<file path="config.mk">
export PLATFORM = asap7
export DESIGN_NAME = mult_div_unit_flat
export DESIGN_NICKNAME = d
export VERILOG_FILES = /design/src/rtl/mult_div_unit_if.sv /design/src/rtl/mult_div_unit.sv /design/src/flat_wrapper.sv
export SDC_FILE = /design/constraint.sdc
export NUM_CORES = 1
export LEC_CHECK = 0
export BUFFER_PORTS_ARGS = -buffer_cell BUFx3_ASAP7_75t_R
export CAP_MARGIN = 30
export CORE_ASPECT_RATIO = 0.75
export CORE_UTILIZATION = 50
export CORNER = TC
export DETAILED_ROUTE_END_ITERATION = 7
export GPL_TIMING_DRIVEN = 1
export PLACE_DENSITY = 0.7
export SYNTH_ARGS = -nofsm -noshare
export SYNTH_HDL_FRONTEND = slang
export SYNTH_SLANG_ARGS = --single-unit
</file>
<file path="constraint.sdc">
# times in ps, capacitances in fF
create_clock -name clk -period 895 [get_ports clk]
set_clock_uncertainty 10 [all_clocks]
set_input_delay 0 -clock clk [delete_from_list [all_inputs] [get_ports clk]]
set_output_delay 0 -clock clk [all_outputs]
set_load 1 [all_outputs]
</file>
<file path="src/rtl/mult_div_unit_if.sv">
// Request/result bundle between the execute stage and the iterative mult/div unit.
// Any module driving the request side connects through the master modport.
interface mult_div_unit_if #(
  parameter int unsigned WIDTH = 32
);
  logic             start;
  logic [1:0]       op;
  logic [WIDTH-1:0] rs_val;
  logic [WIDTH-1:0] rt_val;
  logic             mthi;
  logic             mtlo;
  logic [WIDTH-1:0] wr_data;
  logic [WIDTH-1:0] hi;
  logic [WIDTH-1:0] lo;
  logic             busy;
  logic             done;

  modport master (
    output start, op, rs_val, rt_val, mthi, mtlo, wr_data,
    input  hi, lo, busy, done
  );

  modport slave (
    input  start, op, rs_val, rt_val, mthi, mtlo, wr_data,
    output hi, lo, busy, done
  );
endinterface

</file>
<file path="src/rtl/mult_div_unit.sv">
// Iterative MULT/MULTU/DIV/DIVU unit owning HI/LO: one shift-add or restoring
// shift-subtract step per cycle on operand magnitudes, sign fix-up on the last cycle.
module mult_div_unit #(
  parameter int unsigned WIDTH = 32
) (
  input  logic                 clk,
  input  logic                 reset,
  mult_div_unit_if.slave       bus
);

  localparam int unsigned CNT_W = $clog2(WIDTH);

  typedef enum logic [1:0] {
    IDLE   = 2'd0,
    RUN    = 2'd1,
    FINISH = 2'd2
  } state_t;

  state_t                 state_q, state_d;
  logic [CNT_W-1:0]       cnt_q, cnt_d;
  logic [1:0]             op_q, op_d;
  logic [WIDTH-1:0]       a_q, a_d;
  logic [WIDTH-1:0]       acc_hi_q, acc_hi_d;
  logic [WIDTH-1:0]       acc_lo_q, acc_lo_d;
  logic [WIDTH-1:0]       rs_raw_q, rs_raw_d;
  logic                   prod_neg_q, prod_neg_d;
  logic                   rem_neg_q, rem_neg_d;
  logic                   div0_q, div0_d;
  logic [WIDTH-1:0]       hi_q, hi_d;
  logic [WIDTH-1:0]       lo_q, lo_d;
  logic                   busy_q, busy_d;
  logic                   done_q, done_d;

  logic                   rs_neg, rt_neg;
  logic [WIDTH-1:0]       rs_mag, rt_mag;
  logic [WIDTH:0]         mul_sum;
  logic [WIDTH:0]         div_shift;
  logic [WIDTH:0]         div_diff;
  logic [2*WIDTH-1:0]     product;

  // Next-state, datapath step and result write-back
  always_comb begin
    state_d    = state_q;
    cnt_d      = cnt_q;
    op_d       = op_q;
    a_d        = a_q;
    acc_hi_d   = acc_hi_q;
    acc_lo_d   = acc_lo_q;
    rs_raw_d   = rs_raw_q;
    prod_neg_d = prod_neg_q;
    rem_neg_d  = rem_neg_q;
    div0_d     = div0_q;
    hi_d       = hi_q;
    lo_d       = lo_q;

    rs_neg    = ~bus.op[0] & bus.rs_val[WIDTH-1];
    rt_neg    = ~bus.op[0] & bus.rt_val[WIDTH-1];
    rs_mag    = rs_neg ? -bus.rs_val : bus.rs_val;
    rt_mag    = rt_neg ? -bus.rt_val : bus.rt_val;
    mul_sum   = {1'b0, acc_hi_q} + (acc_lo_q[0] ? {1'b0, a_q} : '0);
    div_shift = {acc_hi_q, acc_lo_q[WIDTH-1]};
    div_diff  = div_shift - {1'b0, a_q};
    product   = {acc_hi_q, acc_lo_q};

    case (state_q)
      IDLE: begin
        if (bus.start) begin
          state_d    = RUN;
          cnt_d      = '0;
          op_d       = bus.op;
          acc_hi_d   = '0;
          rs_raw_d   = bus.rs_val;
          prod_neg_d = rs_neg ^ rt_neg;
          rem_neg_d  = rs_neg;
          div0_d     = (bus.rt_val == '0);
          // Divide: dividend shifts out of acc_lo; multiply: multiplier does.
          a_d        = bus.op[1] ? rt_mag : rs_mag;
          acc_lo_d   = bus.op[1] ? rs_mag : rt_mag;
        end else begin
          if (bus.mthi) hi_d = bus.wr_data;
          if (bus.mtlo) lo_d = bus.wr_data;
        end
      end
      RUN: begin
        cnt_d = cnt_q + CNT_W'(1);
        if (op_q[1]) begin
          if (div_diff[WIDTH]) begin
            acc_hi_d = div_shift[WIDTH-1:0];
            acc_lo_d = {acc_lo_q[WIDTH-2:0], 1'b0};
          end else begin
            acc_hi_d = div_diff[WIDTH-1:0];
            acc_lo_d = {acc_lo_q[WIDTH-2:0], 1'b1};
          end
        end else begin
          acc_hi_d = mul_sum[WIDTH:1];
          acc_lo_d = {mul_sum[0], acc_lo_q[WIDTH-1:1]};
        end
        if (cnt_q == CNT_W'(WIDTH-1)) state_d = FINISH;
      end
      FINISH: begin
        state_d = IDLE;
        if (op_q[1]) begin
          if (div0_q) begin
            lo_d = '1;
            hi_d = rs_raw_q;
          end else begin
            lo_d = prod_neg_q ? -acc_lo_q : acc_lo_q;
            hi_d = rem_neg_q  ? -acc_hi_q : acc_hi_q;
          end
        end else begin
          if (prod_neg_q) product = -product;
          hi_d = product[2*WIDTH-1:WIDTH];
          lo_d = product[WIDTH-1:0];
        end
      end
      default: state_d = IDLE;
    endcase

    busy_d = (state_d != IDLE);
    done_d = (state_q == FINISH);
  end

  always_ff @(posedge clk or posedge reset) begin
    if (reset) begin
      state_q    <= IDLE;
      cnt_q      <= '0;
      op_q       <= '0;
      a_q        <= '0;
      acc_hi_q   <= '0;
      acc_lo_q   <= '0;
      rs_raw_q   <= '0;
      prod_neg_q <= 1'b0;
      rem_neg_q  <= 1'b0;
      div0_q     <= 1'b0;
      hi_q       <= '0;
      lo_q       <= '0;
      busy_q     <= 1'b0;
      done_q     <= 1'b0;
    end else begin
      state_q    <= state_d;
      cnt_q      <= cnt_d;
      op_q       <= op_d;
      a_q        <= a_d;
      acc_hi_q   <= acc_hi_d;
      acc_lo_q   <= acc_lo_d;
      rs_raw_q   <= rs_raw_d;
      prod_neg_q <= prod_neg_d;
      rem_neg_q  <= rem_neg_d;
      div0_q     <= div0_d;
      hi_q       <= hi_d;
      lo_q       <= lo_d;
      busy_q     <= busy_d;
      done_q     <= done_d;
    end
  end

  assign bus.hi   = hi_q;
  assign bus.lo   = lo_q;
  assign bus.busy = busy_q;
  assign bus.done = done_q;

endmodule

</file>
<file path="src/flat_wrapper.sv">
// flat-port wrapper written by rule: the top's interface ports become plain ports
module mult_div_unit_flat 
#(
  parameter int unsigned WIDTH = 32
)
  (clk, reset, bus_start, bus_op, bus_rs_val, bus_rt_val, bus_mthi, bus_mtlo, bus_wr_data, bus_hi, bus_lo, bus_busy, bus_done);
  mult_div_unit_if #(.WIDTH(WIDTH)) bus_i ();
  input  logic clk;
  input  logic reset;
  input wire logic [$bits(bus_i.start)-1:0] bus_start;
  input wire logic [$bits(bus_i.op)-1:0] bus_op;
  input wire logic [$bits(bus_i.rs_val)-1:0] bus_rs_val;
  input wire logic [$bits(bus_i.rt_val)-1:0] bus_rt_val;
  input wire logic [$bits(bus_i.mthi)-1:0] bus_mthi;
  input wire logic [$bits(bus_i.mtlo)-1:0] bus_mtlo;
  input wire logic [$bits(bus_i.wr_data)-1:0] bus_wr_data;
  output wire logic [$bits(bus_i.hi)-1:0] bus_hi;
  output wire logic [$bits(bus_i.lo)-1:0] bus_lo;
  output wire logic [$bits(bus_i.busy)-1:0] bus_busy;
  output wire logic [$bits(bus_i.done)-1:0] bus_done;
  assign bus_i.start = bus_start;
  assign bus_i.op = bus_op;
  assign bus_i.rs_val = bus_rs_val;
  assign bus_i.rt_val = bus_rt_val;
  assign bus_i.mthi = bus_mthi;
  assign bus_i.mtlo = bus_mtlo;
  assign bus_i.wr_data = bus_wr_data;
  assign bus_hi = bus_i.hi;
  assign bus_lo = bus_i.lo;
  assign bus_busy = bus_i.busy;
  assign bus_done = bus_i.done;
  mult_div_unit #(.WIDTH(WIDTH)) u_core (.clk(clk), .reset(reset), .bus(bus_i));
endmodule
</file>
; ---- Word level (Yosys, flattened, before mapping)
; Cells that the tools add are included.
[word_totals]
mem_bits_rw = 0
romBits = 0
register_bits = 206
output_inout_bits = 66
wordCells = 73
input_bits = 103
memories = 0
latchBits = 0
[classes]
mul = 0
n_addsub = 8
div_mod_pow = 0
eq_ne = 7
n_mux = 31
n_shift = 0
n_reduce_logical = 9
n_lt_le_gt_ge = 0
bitwise = 4
[op_table]
columns = cell, n
row1 = two-way mux 32 bit, 20
row2 = one-hot mux 32 bit (2 select lines), 4
row3 = negator 32 bit, 4
row4 = two-way mux 64 bit, 1
row5 = negator 64 bit, 1
row6 = adder 32 x 33 -> 33 bit, 1
row7 = subtractor 33 x 32 -> 33 bit, 1
row8 = logical NOT 32 bit, 1
row9 = one-hot mux 5 bit (2 select lines), 1
row10 = "inequality test 2 bit, second input constant", 4
row11 = AND reduction 3 bit, 2
row12 = nonzero test 2 bit, 3
row13 = "adder 5 x 1 -> 5 bit, second input constant", 1
row14 = "equality test 5 bit, second input constant", 1
row15 = two-way mux 5 bit, 1
row16 = two-way mux 2 bit, 2
row17 = one-hot mux 2 bit (2 select lines), 1
row18 = AND reduction 2 bit, 2
row19 = AND 1 bit, 2
row20 = "equality test 2 x 1 -> 1 bit, second input constant", 1
row21 = "equality test 2 bit, second input constant", 1
row22 = logical NOT 2 bit, 1
row23 = two-way mux 1 bit, 1
row24 = NOT 1 bit, 1
row25 = bitwise XOR 1 bit, 1

; ---- Logic depth before layout (Yosys ltp)
[depth]
ltp_word = 6
mapped_depth = 18
depth_no_buf = 12

; ---- Least setup slack after synthesis
; OpenSTA, ideal clock, no wires.
[synth_timing]
path_type = register to register
startpoint = register u_core.acc_lo_q[0]
endpoint = register u_core.acc_hi_q[31]
arrival_time_ps = 614.3
synth_period_minus_slack_ps = 643.1
setup_time_ps = 18.8
path_stages_with_launch = 19
path_buffers = 6
required_time_ps = 866.2
path_slack_ps = 251.9
cell_sequence = DFFASRHQNx1 > BUFx2 > BUFx2 > BUFx2 > BUFx2 > BUFx2 > BUFx2 > OR3x1 > FAx1 > INVx1 > AO21x1 > OA33x2 > AOI21x1 > OA211x2 > AOI221x1 > OAI22x1 > AO32x1 > AND4x1 > OA22x2
[synth_between]
elab_chain_len = 4
[synth_rtl]
columns = item, line
row1 = from (decl), mult_div_unit.sv:24  ; logic [WIDTH-1:0] acc_lo_q, acc_lo_d;
row2 = from (signal assigned), mult_div_unit.sv:145  ; acc_lo_q <= acc_lo_d;
row3 = two-way mux 32 bit, mult_div_unit.sv:60  ; mul_sum = {1'b0, acc_hi_q} + (acc_lo_q[0] ? {1'b0, a_q} : '0);
row4 = adder 32 x 33 -> 33 bit, mult_div_unit.sv:60
row5 = two-way mux 32 bit, mult_div_unit.sv:86  ; if (op_q[1]) begin
row6 = one-hot mux 32 bit (2 select lines), mult_div_unit.sv:65  ; case (state_q)
row7 = to (signal assigned), mult_div_unit.sv:144  ; acc_hi_q <= acc_hi_d;
row8 = to (decl), mult_div_unit.sv:23  ; logic [WIDTH-1:0] acc_hi_q, acc_hi_d;
; No other way between the ends.
; A chain may end at the register's enable or synchronous reset.

; ---- Worst setup path in the final report
; Ends and elaborated chain as after synthesis.

==> flow_metrics.env <==
export IMPL_hold_buffers=358
export IMPL_start_util_pct=50.5
export IMPL_ir_drop_mv=2.92
export IMPL_cts_root_buf="BUFx8"
export IMPL_drtIter0Drc=917
export IMPL_setup_violations=0
export IMPL_tritoncts="built"
export IMPL_cpMaxStageDelayCell="INVx1"
export IMPL_worst_setup_path_end_kind="flop"
export IMPL_area_growth_syn_to_layout_pct=15.8
export IMPL_ys_warn_count=1
export IMPL_rows=79
export IMPL_crit_type="reg2reg"
export IMPL_nNetsFinal=3116
export IMPL_grt_max_degree=90
export IMPL_wl_per_cell_um=3.13
export IMPL_worstSetupStartpointType="flop"
export IMPL_grt_pass1_vias=23300
export IMPL_routed_wl_um=10100
export IMPL_critPathMaxStageDelay_ps=176
export IMPL_cp_data_arrival_time_ps=751
export IMPL_hp_class="in2async"
export IMPL_drv_cap=0
export IMPL_grt_pass1_wl_um=14300
export IMPL_final_common_cell="BUFx2"
export IMPL_synthCells=2451
export IMPL_place_gp_congestion=0.648
export IMPL_ys_types=40
export IMPL_synthArstFlopShare_pct=100
export IMPL_drv_slew=0
export IMPL_io_buffers=168
export IMPL_path_clk_slew_ps=20
export IMPL_rsz0062_at_grt="false"
export IMPL_core_area_um2=609
export IMPL_dieArea_um2=719
export IMPL_power_density_nw_per_um2=9240
export IMPL_die_x_um=30.6
export IMPL_via_per_inst=8.62
export IMPL_dieHeight_um=23.5
export IMPL_synth_area_leaders="DFFASRHQNx1 25%, XNOR2x2 12%, AO21x1 8.3%"
export IMPL_fin_ws_ps=199
export IMPL_drtPass1Iterations=4
export IMPL_reg2reg_depth=11
export IMPL_period_needed_ps=696
export IMPL_worst_ep_required_time_ps=950
export IMPL_crit_fanout=78
export IMPL_finalSetupTns_ps=0
export IMPL_path_cells="BUFx6f > INVx1 > OA21x2 > AND3x1 > OR2x2 > OA211x2 > AOI221x1 > OAI22x1 > AO32x1 > AND4x1 > OA22x2"
export IMPL_slew_headroom_pct=9.29
export IMPL_postRouteAntennaNets=0
export IMPL_pre_cts_ws_ps=305
export IMPL_status="finished, final reports clean"
export IMPL_grt_use_total_pct=16.1
export IMPL_leakagePower_uw=0.269
export IMPL_ys_flop_type="DFFASRHQNx1"
export IMPL_antenna_cells=0
export IMPL_finalCritPeriodShare_pct=77.7
export IMPL_ys_seq_elements=205
export IMPL_layout_common_cells="359 x BUFx2, 290 x AO21x1, 224 x XNOR2x2"
export IMPL_cts_max_level=1
export IMPL_ys_seq_area_share_pct=25.3
export IMPL_cts_sinks=205
export IMPL_route_detailed_drc=0
export IMPL_cts_buffers=14
export IMPL_dp_hpwl_um=7280
export IMPL_fill_cells=3072
export IMPL_drive_above_1_share_pct=48.0
export IMPL_io_pins=169
export IMPL_worstSkewPairLatency_ps=87
export IMPL_grt_overflow_total=0
export IMPL_avgSynthCellArea_um2=0.125
export IMPL_cts_setup_buffers=0
export IMPL_clk_path_buf_depth=3
export IMPL_tightest_slew_ps=290
export IMPL_synth_top_cell_area_share_pct=25.3
export IMPL_yosys_area_top_type="DFFASRHQNx1"
export IMPL_netlist_area_um2=308
export IMPL_finalHoldViolCount=0
export IMPL_max_clock_freq_mhz=1440
export IMPL_vias=27700
flip-flops by register name (all words and copies together) (netlist names), 2 cells and up:
signal,cells
u_core.acc_hi_q,32
u_core.rs_raw_q,32
u_core.bus.lo,32
u_core.cnt_q,5
u_core.bus.hi,32
u_core.a_q,32
u_core.acc_lo_q,32
u_core.state_q,2
routing by layer:
| metal | routed length [um] | GRT usage (%) | up-vias |
|---|---|---|---|
| M4 | 2010 | 8.88 | 238 |
| M5 | 243 | 2.51 | 24 |
| M7 | 0 | 0 | - |
| M1 | - | - | 9508 |
| M3 | 4460 | 29.7 | 2786 |
| M6 | 68 | 0.752 | 0 |
| M2 | 3270 | 38.1 | 15200 |
path summary, 6_finish.rpt:
path | startpoint | endpoint | slack (ps)
max in group asynchronous | reset | u_core.rs_raw_q[8]$_DFFE_PP0P_ | 777
worst min-delay path | reset | u_core.a_q[0]$_DFFE_PP0P_ | 0.03
worst max register to register | u_core.acc_lo_q[0]$_DFFE_PP0P_ | u_core.acc_hi_q[31]$_DFFE_PP0P_ | 199
worst min register to register | u_core.cnt_q[4]$_DFFE_PP0P_ | u_core.state_q[1]$_DFF_PP0_ | 56
worst max-delay path | u_core.acc_lo_q[0]$_DFFE_PP0P_ | u_core.acc_hi_q[31]$_DFFE_PP0P_ | 199
min in group clk | bus_rt_val[9] | u_core.a_q[9]$_DFFE_PP0P_ | 3
power breakdown:
part	switching, uW	internal [uW]
Combinational	1050	1290
Sequential	260	467
Clock	112	117
Total	1420	1870
cell families after synthesis:
| family | Yosys count | synth area share [%] |
|---|---|---|
| buffers and inverters | 381 | 7.33 |
| AOI/OAI and AO/OA | 810 | 29.4 |
| other | 1 | 0.0142 |
| DFF | 205 | 25.3 |
| xor gates and xnor gates | 289 | 15.1 |
| and+or+nand+nor | 724 | 21.2 |
| adders and majority gates | 41 | 1.80 |
cell type report:
cell class | instances | area (um^2) | share of cell area (%)
clock inverters | 5 | 1.20 | 0.336
repair buffers | 541 | 42.4 | 11.9
multi-input cells | 1864 | 207 | 58.2
tie cells | 205 | 8.97 | 2.52
well taps | 198 | 5.77 | 1.62
clock buffers | 19 | 4.87 | 1.37
inverters | 180 | 7.95 | 2.23
flip-flops and latches | 205 | 77.7 | 21.8
Yosys cell counts (10+ instances only):
cell           n
AO21x1       291
XNOR2x2      224
DFFASRHQNx1  205
BUFx2        200
INVx1        180
AND2x2       163
NAND2x1      151
OA211x2      144
OA21x2       138
AND3x1        99
NOR2x1        99
OR3x1         80
XOR2x2        65
OR2x2         60
AO221x1       42
AND4x1        40
MAJx2         39
AO32x1        38
OAI21x1       38
AOI21x1       31
AO222x2       18
OAI22x1       15
AO22x1        10
OR5x1         10
worst max-delay path: cells and delay by family, from the launching register on:
family,cells,cell delay [ps]
flops,1,62
compound gates,6,212
simple gates,3,84
buf+inv,2,210
through the flow:
stage	hold slack, ps	std cells	utilization (%)	instance area (um^2)	total power (uW)
after global routing	0.397	3217	58.4	356	3370
after detailed placement	18.5	2835	53.2	324	2940
after CTS	0.120	3217	58.4	356	3240
final	0.0288	3217	58.4	356	3290
after global placement	18.9	2835	53.2	324	2930
after floorplan	-0.529	2655	-	316	2630
Power figures use the tool's default switching activity.
